File: src/rtl/swcell_arb_pipe.sv
// Column switch cell: merges the current pixel and NUP upstream branches into one
// registered downstream word stream. Hit flags and the broadcast bus are registered too.
//
// Handshake: a source offers a word with its valid line. Its read line is high in a
// cycle where that word is taken. Read is combinational: grant & load, where
// load = !dnValid | dnRead. A source that sees read high moves to its next word, or
// drops valid, in the following cycle. The output register holds dnData while dnValid
// is high and dnRead is low.
module swcell_arb_pipe #(
    parameter int DATAWIDTH  = 46,
    parameter int HITSWIDTH  = 5,
    parameter int BCSTWIDTH  = 12,
    parameter int NUP        = 2,
    parameter int ARBMODE    = 0,
    parameter int BCSTSTAGES = 1,
    parameter int CNTWIDTH   = 16
) (
    input  logic                     clk,
    input  logic                     reset,
    input  logic                     ctValid,
    input  logic [DATAWIDTH-1:0]     ctData,
    input  logic [HITSWIDTH-1:0]     ctHits,
    output logic                     ctRead,
    input  logic [NUP-1:0]           upValid,
    input  logic [NUP*DATAWIDTH-1:0] upData,
    input  logic [NUP*HITSWIDTH-1:0] upHits,
    output logic [NUP-1:0]           upRead,
    output logic                     dnValid,
    output logic [DATAWIDTH-1:0]     dnData,
    output logic [2:0]               dnSrc,
    input  logic                     dnRead,
    output logic [HITSWIDTH-1:0]     dnHits,
    input  logic [BCSTWIDTH-1:0]     dnBCST,
    output logic [BCSTWIDTH-1:0]     ctBCST,
    output logic [BCSTWIDTH-1:0]     upBCST,
    input  logic                     clrCount,
    output logic [CNTWIDTH-1:0]      wordCount
);

    localparam int NSRC = NUP + 1;

    logic                 load;
    logic                 doGrant;
    logic                 grantValid;
    logic [2:0]           grantIdx;
    logic [3:0]           candIdx;
    logic                 candReq;
    logic [2:0]           rrPtr;
    logic [2:0]           nextPtr;
    logic [DATAWIDTH-1:0] selData;
    logic [HITSWIDTH-1:0] hitsOr;
    logic [BCSTWIDTH-1:0] bcstPipe [BCSTSTAGES];

    assign load = !dnValid || dnRead;

    // Walk the requesters from the start index (0 in fixed mode, rrPtr in
    // round-robin mode), wrapping modulo NSRC; the first valid one wins.
    always_comb begin
        grantValid = 1'b0;
        grantIdx   = 3'd0;
        candIdx    = 4'd0;
        candReq    = 1'b0;
        for (int k = 0; k < NSRC; k++) begin
            candIdx = (ARBMODE == 1) ? ({1'b0, rrPtr} + 4'(k)) : 4'(k);
            if (candIdx >= 4'(NSRC)) begin
                candIdx = candIdx - 4'(NSRC);
            end
            candReq = ctValid;
            for (int i = 0; i < NUP; i++) begin
                if (candIdx == 4'(i + 1)) begin
                    candReq = upValid[i];
                end
            end
            if (!grantValid && candReq) begin
                grantValid = 1'b1;
                grantIdx   = candIdx[2:0];
            end
        end
    end

    // Reads are suppressed while reset is low, so no source counts as acked.
    assign doGrant = grantValid && load && reset;

    always_comb begin
        ctRead = doGrant && (grantIdx == 3'd0);
        upRead = '0;
        for (int i = 0; i < NUP; i++) begin
            upRead[i] = doGrant && (grantIdx == 3'(i + 1));
        end
    end

    always_comb begin
        selData = ctData;
        for (int i = 0; i < NUP; i++) begin
            if (grantIdx == 3'(i + 1)) begin
                selData = upData[i*DATAWIDTH +: DATAWIDTH];
            end
        end
    end

    always_comb begin
        hitsOr = ctHits;
        for (int i = 0; i < NUP; i++) begin
            hitsOr = hitsOr | upHits[i*HITSWIDTH +: HITSWIDTH];
        end
    end

    assign nextPtr = (grantIdx == 3'(NSRC - 1)) ? 3'd0 : grantIdx + 3'd1;

    always_ff @(posedge clk or negedge reset) begin
        if (!reset) begin
            dnValid <= 1'b0;
            dnData  <= '0;
            dnSrc   <= 3'd0;
        end else if (load) begin
            if (doGrant) begin
                dnValid <= 1'b1;
                dnData  <= selData;
                dnSrc   <= grantIdx;
            end else begin
                dnValid <= 1'b0;
            end
        end
    end

    always_ff @(posedge clk or negedge reset) begin
        if (!reset) begin
            rrPtr <= 3'd0;
        end else if (ARBMODE == 1 && doGrant) begin
            rrPtr <= nextPtr;
        end
    end

    // Clear beats a same-cycle grant; the count sticks at all-ones.
    always_ff @(posedge clk or negedge reset) begin
        if (!reset) begin
            wordCount <= '0;
        end else if (clrCount) begin
            wordCount <= '0;
        end else if (doGrant && wordCount != '1) begin
            wordCount <= wordCount + 1'b1;
        end
    end

    always_ff @(posedge clk or negedge reset) begin
        if (!reset) begin
            dnHits <= '0;
        end else begin
            dnHits <= hitsOr;
        end
    end

    always_ff @(posedge clk or negedge reset) begin
        if (!reset) begin
            for (int s = 0; s < BCSTSTAGES; s++) begin
                bcstPipe[s] <= '0;
            end
        end else begin
            bcstPipe[0] <= dnBCST;
            for (int s = 1; s < BCSTSTAGES; s++) begin
                bcstPipe[s] <= bcstPipe[s-1];
            end
        end
    end

    assign ctBCST = bcstPipe[BCSTSTAGES-1];
    assign upBCST = bcstPipe[BCSTSTAGES-1];

endmodule

File: config.mk
export PLATFORM = ihp-sg13g2
export DESIGN_NAME = swcell_arb_pipe
export DESIGN_NICKNAME = d
export VERILOG_FILES = /design/src/rtl/swcell_arb_pipe.sv
export SDC_FILE = /design/constraint.sdc
export NUM_CORES = 1
export LEC_CHECK = 0
export BUFFER_PORTS_ARGS = -buffer_cell sg13g2_buf_2
export CORE_MARGIN = 24
export CORE_UTILIZATION = 50
export DETAILED_ROUTE_END_ITERATION = 7
export PLACE_DENSITY = 0.87
export SETUP_SLACK_MARGIN = 0.1
export SKIP_LAST_GASP = 1
export SLEW_MARGIN = 25
export SYNTH_ARGS = -nofsm -noshare
export SYNTH_HDL_FRONTEND = slang
export SYNTH_SLANG_ARGS = --single-unit
File: constraint.sdc
create_clock -name clk -period 1.5 [get_ports clk]
set_input_delay 0.15 -clock clk [delete_from_list [all_inputs] [get_ports clk]]
set_output_delay 0.15 -clock clk [all_outputs]
set_load 0.01 [all_outputs]
---- Word-level counts from Yosys, hierarchy flattened ----
Index checks and enable logic that the tools add are counted.
word-level totals
  bits in registers ....................... 83
  output and inout port bits .............. 98
  logic and storage cells ................. 37
cells by class
  add/subtract/negate cells ............... 1
  equality and inequality tests ........... 3
  mux-type cells .......................... 10
  bitwise logic cells ..................... 2
  reduce and logical (&&, ||, !) cells .... 15
operator list
  cell                     number
  $mux W46                 2
  $mux W16                 2
  $add A16 B1 Y16 const B  1
  $ne A16 B16 Y1 const B   1
  $or A5 B5 Y5             2
  $logic_and A1 B1 Y1      8
  $mux W1                  5
  $eq A3 B1 Y1 const B     1
  $eq A3 B2 Y1 const B     1
  $logic_not A1 Y1         3
  $logic_not A3 Y1         1
  $mux W2                  1
  $reduce_and A2 Y1        1
  $reduce_bool A2 Y1       1
  $logic_or A1 B1 Y1       1

---- Logic depth before layout (Yosys ltp) ----
Gate-level depths: netlist (run 1).
  word-level depth ........................ 12
  depth in mapped cells ................... 7

---- Worst setup path after synthesis (run 1) ----
No wires, ideal clock.
  path type ............................... reg2reg
  start ................................... register wordCount[9]
  end ..................................... register wordCount[3]
  library setup time ...................... 134 ps
  data arrival time ....................... 898 ps
  setup slack ............................. 468 ps
  cell stages (with the launch flop) ...... 6
  path through ............................ dfrbpq_1 > nand4_1 > buf_4 > nor4_2 > a21oi_2 > nor4_2
on the way
  cells in the longest elaborated chain, start to end .. 3
RTL lines
  item                                 line  source
  from (decl)                          37    output logic [CNTWIDTH-1:0] wordCount
  from (signal assigned)               141   wordCount <= wordCount + 1'b1;
  $ne A16 B16 Y1                       140   end else if (doGrant && wordCount != '1) begin
  $logic_and A1 B1 Y1                  140
  $reduce_bool A2 Y1 (no source line)  -
No other way between the ends.
A chain may end at the register's enable or synchronous reset.

---- Final worst setup path (run 1) ----
  start ................................... register dnValid
  end ..................................... register dnData[31]
on the way
  cells in the longest elaborated chain, start to end .. 5
RTL lines
  item                                  line  source
  from (decl)                           28    output logic dnValid,
  from (signal assigned)                112   dnValid <= 1'b0;
  from (signal assigned)                117   dnValid <= 1'b1;
  from (signal assigned)                121   dnValid <= 1'b0;
  $logic_not A1 Y1 *                    54    assign load = !dnValid || dnRead;
  $logic_or A1 B1 Y1 *                  54
  $logic_and A1 B1 Y1 (2 in a row)      82    assign doGrant = grantValid && load && reset;
  $reduce_and A2 Y1 (no source line) *  -
  to (signal assigned)                  118   dnData <= selData;
  to (decl)                             29    output logic [DATAWIDTH-1:0] dnData,
Every way passes the cells marked *; elsewhere a longest branch is shown, timed or not.

==> impl_metrics.tcl, run 1 <==
set metrics [dict create \
    clk_pin_slew_ns 0.04 \
    skew_ns 0.00345 \
    synthFlopType "dfrbpq_1" \
    min_period_ns 1.22 \
    ys_ff_latch 82 \
    layout_commonest_cell "buf_2" \
    drv_slew 0 \
    wl_metal4_um 743 \
    crit_buf_inv 2 \
    drt-initial-drc-count 230 \
    hold_viol 0 \
    cts_buffers 17 \
    start_util 0.525 \
    ys_warn_count 1 \
    grt_pass1_vias 4193 \
    drv_cap 0 \
    grt_overflow 0 \
    startpoint_type "flip-flop" \
    syn_area_mm2 0.00805 \
    core-area_mm2 0.0153 \
    pre_cts_slack_ns -0.0924 \
    num_antenna_cells 0 \
    worstSetupPathType "flip-flop to flip-flop" \
    synth_top_area_share 0.499 \
    outcome "complete, but fails checks" \
    grt.total_usage 0.105 \
    area_growth_pct 40.4 \
    rsz0062_at_grt "false" \
    hpwlAfterDp_um 19900 \
    path_cells "nand2b_1, and3_2, buf_1, buf_1, mux2_1" \
    vias 4070 \
    hold_class "primary input to flip-flop" \
    cts_sinks 82 \
    gp_congestion 0.649 \
    critical_path.top_delay_family "buffers and inverters" \
    multi_input_area_mm2 0.00353 \
    avgRoutedWirePerCell_um 35.7 \
    cts_max_path_buffers 2 \
    final_util 0.737 \
    slowest_stage "buf_1" \
    yosys.area.top_type "dfrbpq_1" \
    ys_types 29 \
    critPathMaxStageDelay_ns 0.23 \
    final-setup-viol-count 0 \
    clkLatencyLatePin_ns 0.33 \
    rows 32 \
    drv_fanout 1 \
    fillers 622 \
    drc 0 \
    avgViaCountPerCell 5.85 \
    ant_nets 0 \
    drt-pass1-iter-count 4 \
    tightest_slew_ns 0.333 \
    nNetsFinal 856 \
    cts_tree "built" \
    crit_top_cell "buf_1" \
    crit_path_end_kind "flip-flop" \
    die-area_mm2 0.0306 \
    hold_ws_ns 0.0316 \
    taps 0 \
    p_leak_nw 355 \
    synth_cells 362 \
    synth_nets 534 \
    grt_max_degree 17 \
    register_area_mm2 0.00402 \
    max-slew-margin-rel 0.867 \
    portBuffers 268 \
    netlist_top_cells_area "dfrbpq_1 (50%), mux2_1 (32%), buf_1 (1.5%)" \
    die_w_um 175 \
    die_y_um 175 \
    avgSynthCellArea_um2 22.2 \
    peakVddDrop_mv 7.85 \
    worstPathRequired_ns 1.71 \
    drt-metal2-wl_um 13800 \
    io_pins 270 \
    drive_gt1_frac 0.435 \
    antenna_found_initial 0 \
    grt_pass1_wl_um 35000 \
    synth_seq_area_share 0.499 \
    finalWorstSetupSlack_ns 0.281 \
    wl_metal3_um 10200 \
    finalWirelength_um 24800 \
    fmax_mhz 820 \
    critPathMaxFanout 8 \
    htreeDepth 4 \
    top_layer "Metal5" \
    fin_crit_sh 0.813 \
    tns_ns 0 \
    powerDensity_mw_per_mm2 518 \
    cts-root-buf "buf_4" \
    violations "max-fanout violations" \
    final_cell_mix "buf_2 (272), mux2_1 (140), dfrbpq_1 (82)" \
    cp.arrival_ns 1.43 \
]
stage by stage:
step,std cells,instance area (um2),power [mW]
after floorplan,362,8050,3.87
after global placement,641,10500,4.35
after detailed placement,643,10500,4.40
after CTS,694,11300,5.85
after global routing,696,11300,6.05
final,696,11300,5.85
cell type report:
cell class                 count  area share
clock inverter                14     0.00674
timing repair buffer         340       0.284
multi-input combinational    230       0.312
sequential                    82       0.356
inverter                      12     0.00578
clock buffer                  17      0.0347
tie                            1    0.000642
cells in the mapped netlist, types with 5 or more instances:
| library cell | number |
|---|---|
| a21oi_1 | 9 |
| a221oi_1 | 6 |
| and2_1 | 6 |
| and3_1 | 5 |
| buf_1 | 17 |
| buf_2 | 8 |
| buf_4 | 8 |
| dfrbpq_1 | 82 |
| inv_1 | 12 |
| mux2_1 | 140 |
| nand2_1 | 5 |
| nand3_1 | 5 |
| nand4_1 | 10 |
| nor2_1 | 9 |
| nor3_1 | 7 |
| or3_1 | 6 |
where the power goes:
part | switching (mW) | total (mW) | internal (mW)
sequential | 0.104 | 3.38 | 3.28
clock | 0.610 | 1.44 | 0.831
combinational | 0.431 | 1.03 | 0.602
total | 1.14 | 5.85 | 4.71
worst paths after layout:
| check | from | end | slack (ns) | cells past startpoint |
|---|---|---|---|---|
| max | dnValid | dnData[31] | 0.28 | 5 |
| min | upHits[2] | dnHits[2] | 0.03 | 2 |
| max reg2reg | dnValid | dnData[31] | 0.28 | 5 |
| min reg2reg | dnSrc[1] | dnSrc[1] | 0.31 | 1 |
| max in group asynchronous | reset | dnData[13] | 0.67 | 4 |
| min in group asynchronous | reset | dnData[37] | 0.04 | 1 |
repair_timing:
action | CTS | global route
hold buffers | 21 | 0
setup buffers | 0 | 2
endpoints found under the setup margin | 7 | 7
endpoints found under the hold margin | 19 | 0
resized for setup | 3 | 0
state kept, by name, summed over array words and instances, names as in the netlist:
name / count
dnSrc: 2
wordCount: 16
dnData: 46
ctBCST: 12
dnHits: 5
dnValid: 1
per-layer routing:
metal,global-route usage,vias up
Metal3,0.155,114
Metal5,0,-
Metal2,0.274,1932
Metal4,0.00245,2
Metal1,-,2022
logic make-up (layout without fill, tap and decap cells):
family	count (synthesis)	count (layout)	share of synthesized area
other	1	1	0.000902
and+or+nand+nor	71	71	0.0952
DFF	82	82	0.499
AOI/OAI and AO/OA	19	19	0.0275
buffers and inverters	49	383	0.0613
muxes	140	140	0.316
No activity file was read; power rests on OpenSTA's default activity.
==> inputs of run 2 (changes only) <==
CORE_UTILIZATION = 42   (was 50)
PLACE_DENSITY = 0.78   (was 0.87)
clock period = 1.1 ns   (was 1.5 ns; I/O delays follow)
==> impl_metrics.tcl, run 2 (synthesis gave the netlist of run 1 again) <==
set metrics [dict create \
    outcome "complete, but fails checks" \
    violations "max-fanout violations" \
    start_util 0.440 \
    max-slew-margin-rel 0.885 \
    cts-root-buf "buf_4" \
    min_period_ns 1.03 \
    finalWirelength_um 27100 \
    peakVddDrop_mv 13.2 \
    layout_commonest_cell "buf_2" \
    skew_ns 0.00756 \
    htreeDepth 4 \
    placed_cell_area_mm2 0.0108 \
    gp_congestion 0.595 \
    nNetsFinal 903 \
    ant_nets 0 \
    finalWorstSetupSlack_ns 0.0696 \
    num_antenna_cells 0 \
    hold_start "upData[83]" \
    design_area_mm2 0.0119 \
    hold_ws_ns 0.0550 \
    die_y_um 186 \
    pre_cts_slack_ns -0.0184 \
    hold_class "primary input to flip-flop" \
    final_util 0.653 \
    drt-pass1-iter-count 4 \
    largest_reg_flops 46 \
    vias 4312 \
    grt.total_usage 0.0995 \
    drc 0 \
    grt_pass1_wl_um 37000 \
    holdPathStages 3 \
    drv_slew 0 \
    cp.arrival_ns 1.20 \
    area_growth_pct 48.4 \
    rsz0062_at_grt "true" \
    worstSetupPathType "flip-flop to flip-flop" \
    die-area_mm2 0.0347 \
    critPathMaxFanout 5 \
    grt_overflow 0 \
    r2r_end "wordCount[14]" \
    clk_pin_slew_ns 0.05 \
    drt-metal2-wl_um 15900 \
    cts_tree "built" \
    cts_sinks 82 \
    avgRoutedWirePerCell_um 36.5 \
    fmax_mhz 971 \
    tightest_slew_ns 0.287 \
    avgViaCountPerCell 5.80 \
    grt_pass1_vias 4278 \
    clkLatencyLatePin_ns 0.33 \
    finalNonFillerCells 743 \
    hpwlAfterDp_um 20800 \
    die_w_um 186 \
    cts_buffers 17 \
    crit_path_end_kind "flip-flop" \
    hold_viol 0 \
    startpoint_type "flip-flop" \
    worstPathRequired_ns 1.27 \
    drive_gt1_frac 0.474 \
    fin_crit_sh 0.937 \
    io_pins 270 \
    hold_path_end "dnData[37]" \
    powerDensity_mw_per_mm2 684 \
    wl_metal3_um 10400 \
    max_flop_register "dnData" \
    taps 0 \
    reg2reg_from "wordCount[3]" \
    drv_cap 0 \
    p_leak_nw 505 \
    final-setup-viol-count 0 \
    fillers 861 \
    dp_cells 664 \
    core-area_mm2 0.0183 \
    drv_fanout 1 \
    portBuffers 268 \
    final_cell_mix "buf_2 (288), mux2_1 (140), dfrbpq_1 (74)" \
    rrSetupSlack_ns 0.07 \
    reg2regPathDepth 4 \
    drt-initial-drc-count 289 \
    grt_max_degree 17 \
    cts_max_path_buffers 2 \
    antenna_found_initial 0 \
    wl_metal4_um 783 \
    rows 35 \
]
[run 2: cell types whose count changed in the layout (fill, tap and decap cells not counted), sizes merged]
cell,change
buf,+45
dlygate4sd3,+2
[run 2: area by class of cell]
type                            instances  area, um2  area share
Clock buffer                           17        392      0.0328
Multi-Input combinational cell        230       3590       0.300
Sequential cell                        82       4030       0.338
Tie cell                                1       7.26    0.000608
Timing Repair Buffer                  387       3780       0.316
Clock inverter                         14       76.2     0.00638
Inverter                               12       67.1     0.00562
[run 2: worst max-delay path by stage]
stage	endpoint	slack, ns	startpoint
detailed placement	wordCount[10]	-0.02	wordCount[4]
global route	wordCount[5]	-0.01	wordCount[15]
finish	wordCount[14]	0.07	wordCount[3]
floorplan	wordCount[3]	0.10	wordCount[9]
CTS	wordCount[10]	0.07	dnValid
global placement	dnData[29]	0.01	ctValid
[run 2: metal layers]
layer | part of all wire | vias to the layer above | GRT usage
Metal5 | 0 | - | 0
Metal3 | 0.39 | 123 | 0.134
Metal2 | 0.59 | 2061 | 0.279
Metal4 | 0.029 | 0 | 0.00156
Metal1 | - | 2128 | -
[run 2: report_power, final]
part,internal [mW],total [mW],switching (mW)
clock,1.13,2.06,0.925
sequential,4.47,4.62,0.151
combinational,0.884,1.49,0.606
[run 2: critical path: stages, from the launching register on]
cell and delay [ns]:
dfrbpq_2 0.21, nand3_1 0.16, nor2_2 0.16, nand4_1 0.14, a221oi_1 0.20
[run 2: per-stage QoR]
step           TNS, ns  power [mW]
5_1_grt        -0.0194        8.46
4_1_cts              0        8.12
2_1_floorplan        0        5.27
3_5_place_dp   -0.0779        6.04
6_report             0        8.17
3_3_place_gp         0        6.00
[run 2: timing repair]
item / CTS / global route
setup buffers: 18 / 7
hold buffers: 23 / 0
endpoints found under the hold margin: 18 / 0
gates cloned: 0 / 0
pin swaps: 13 / 21
setup endpoints to repair: 16 / 45
gates resized for setup: 9 / 17
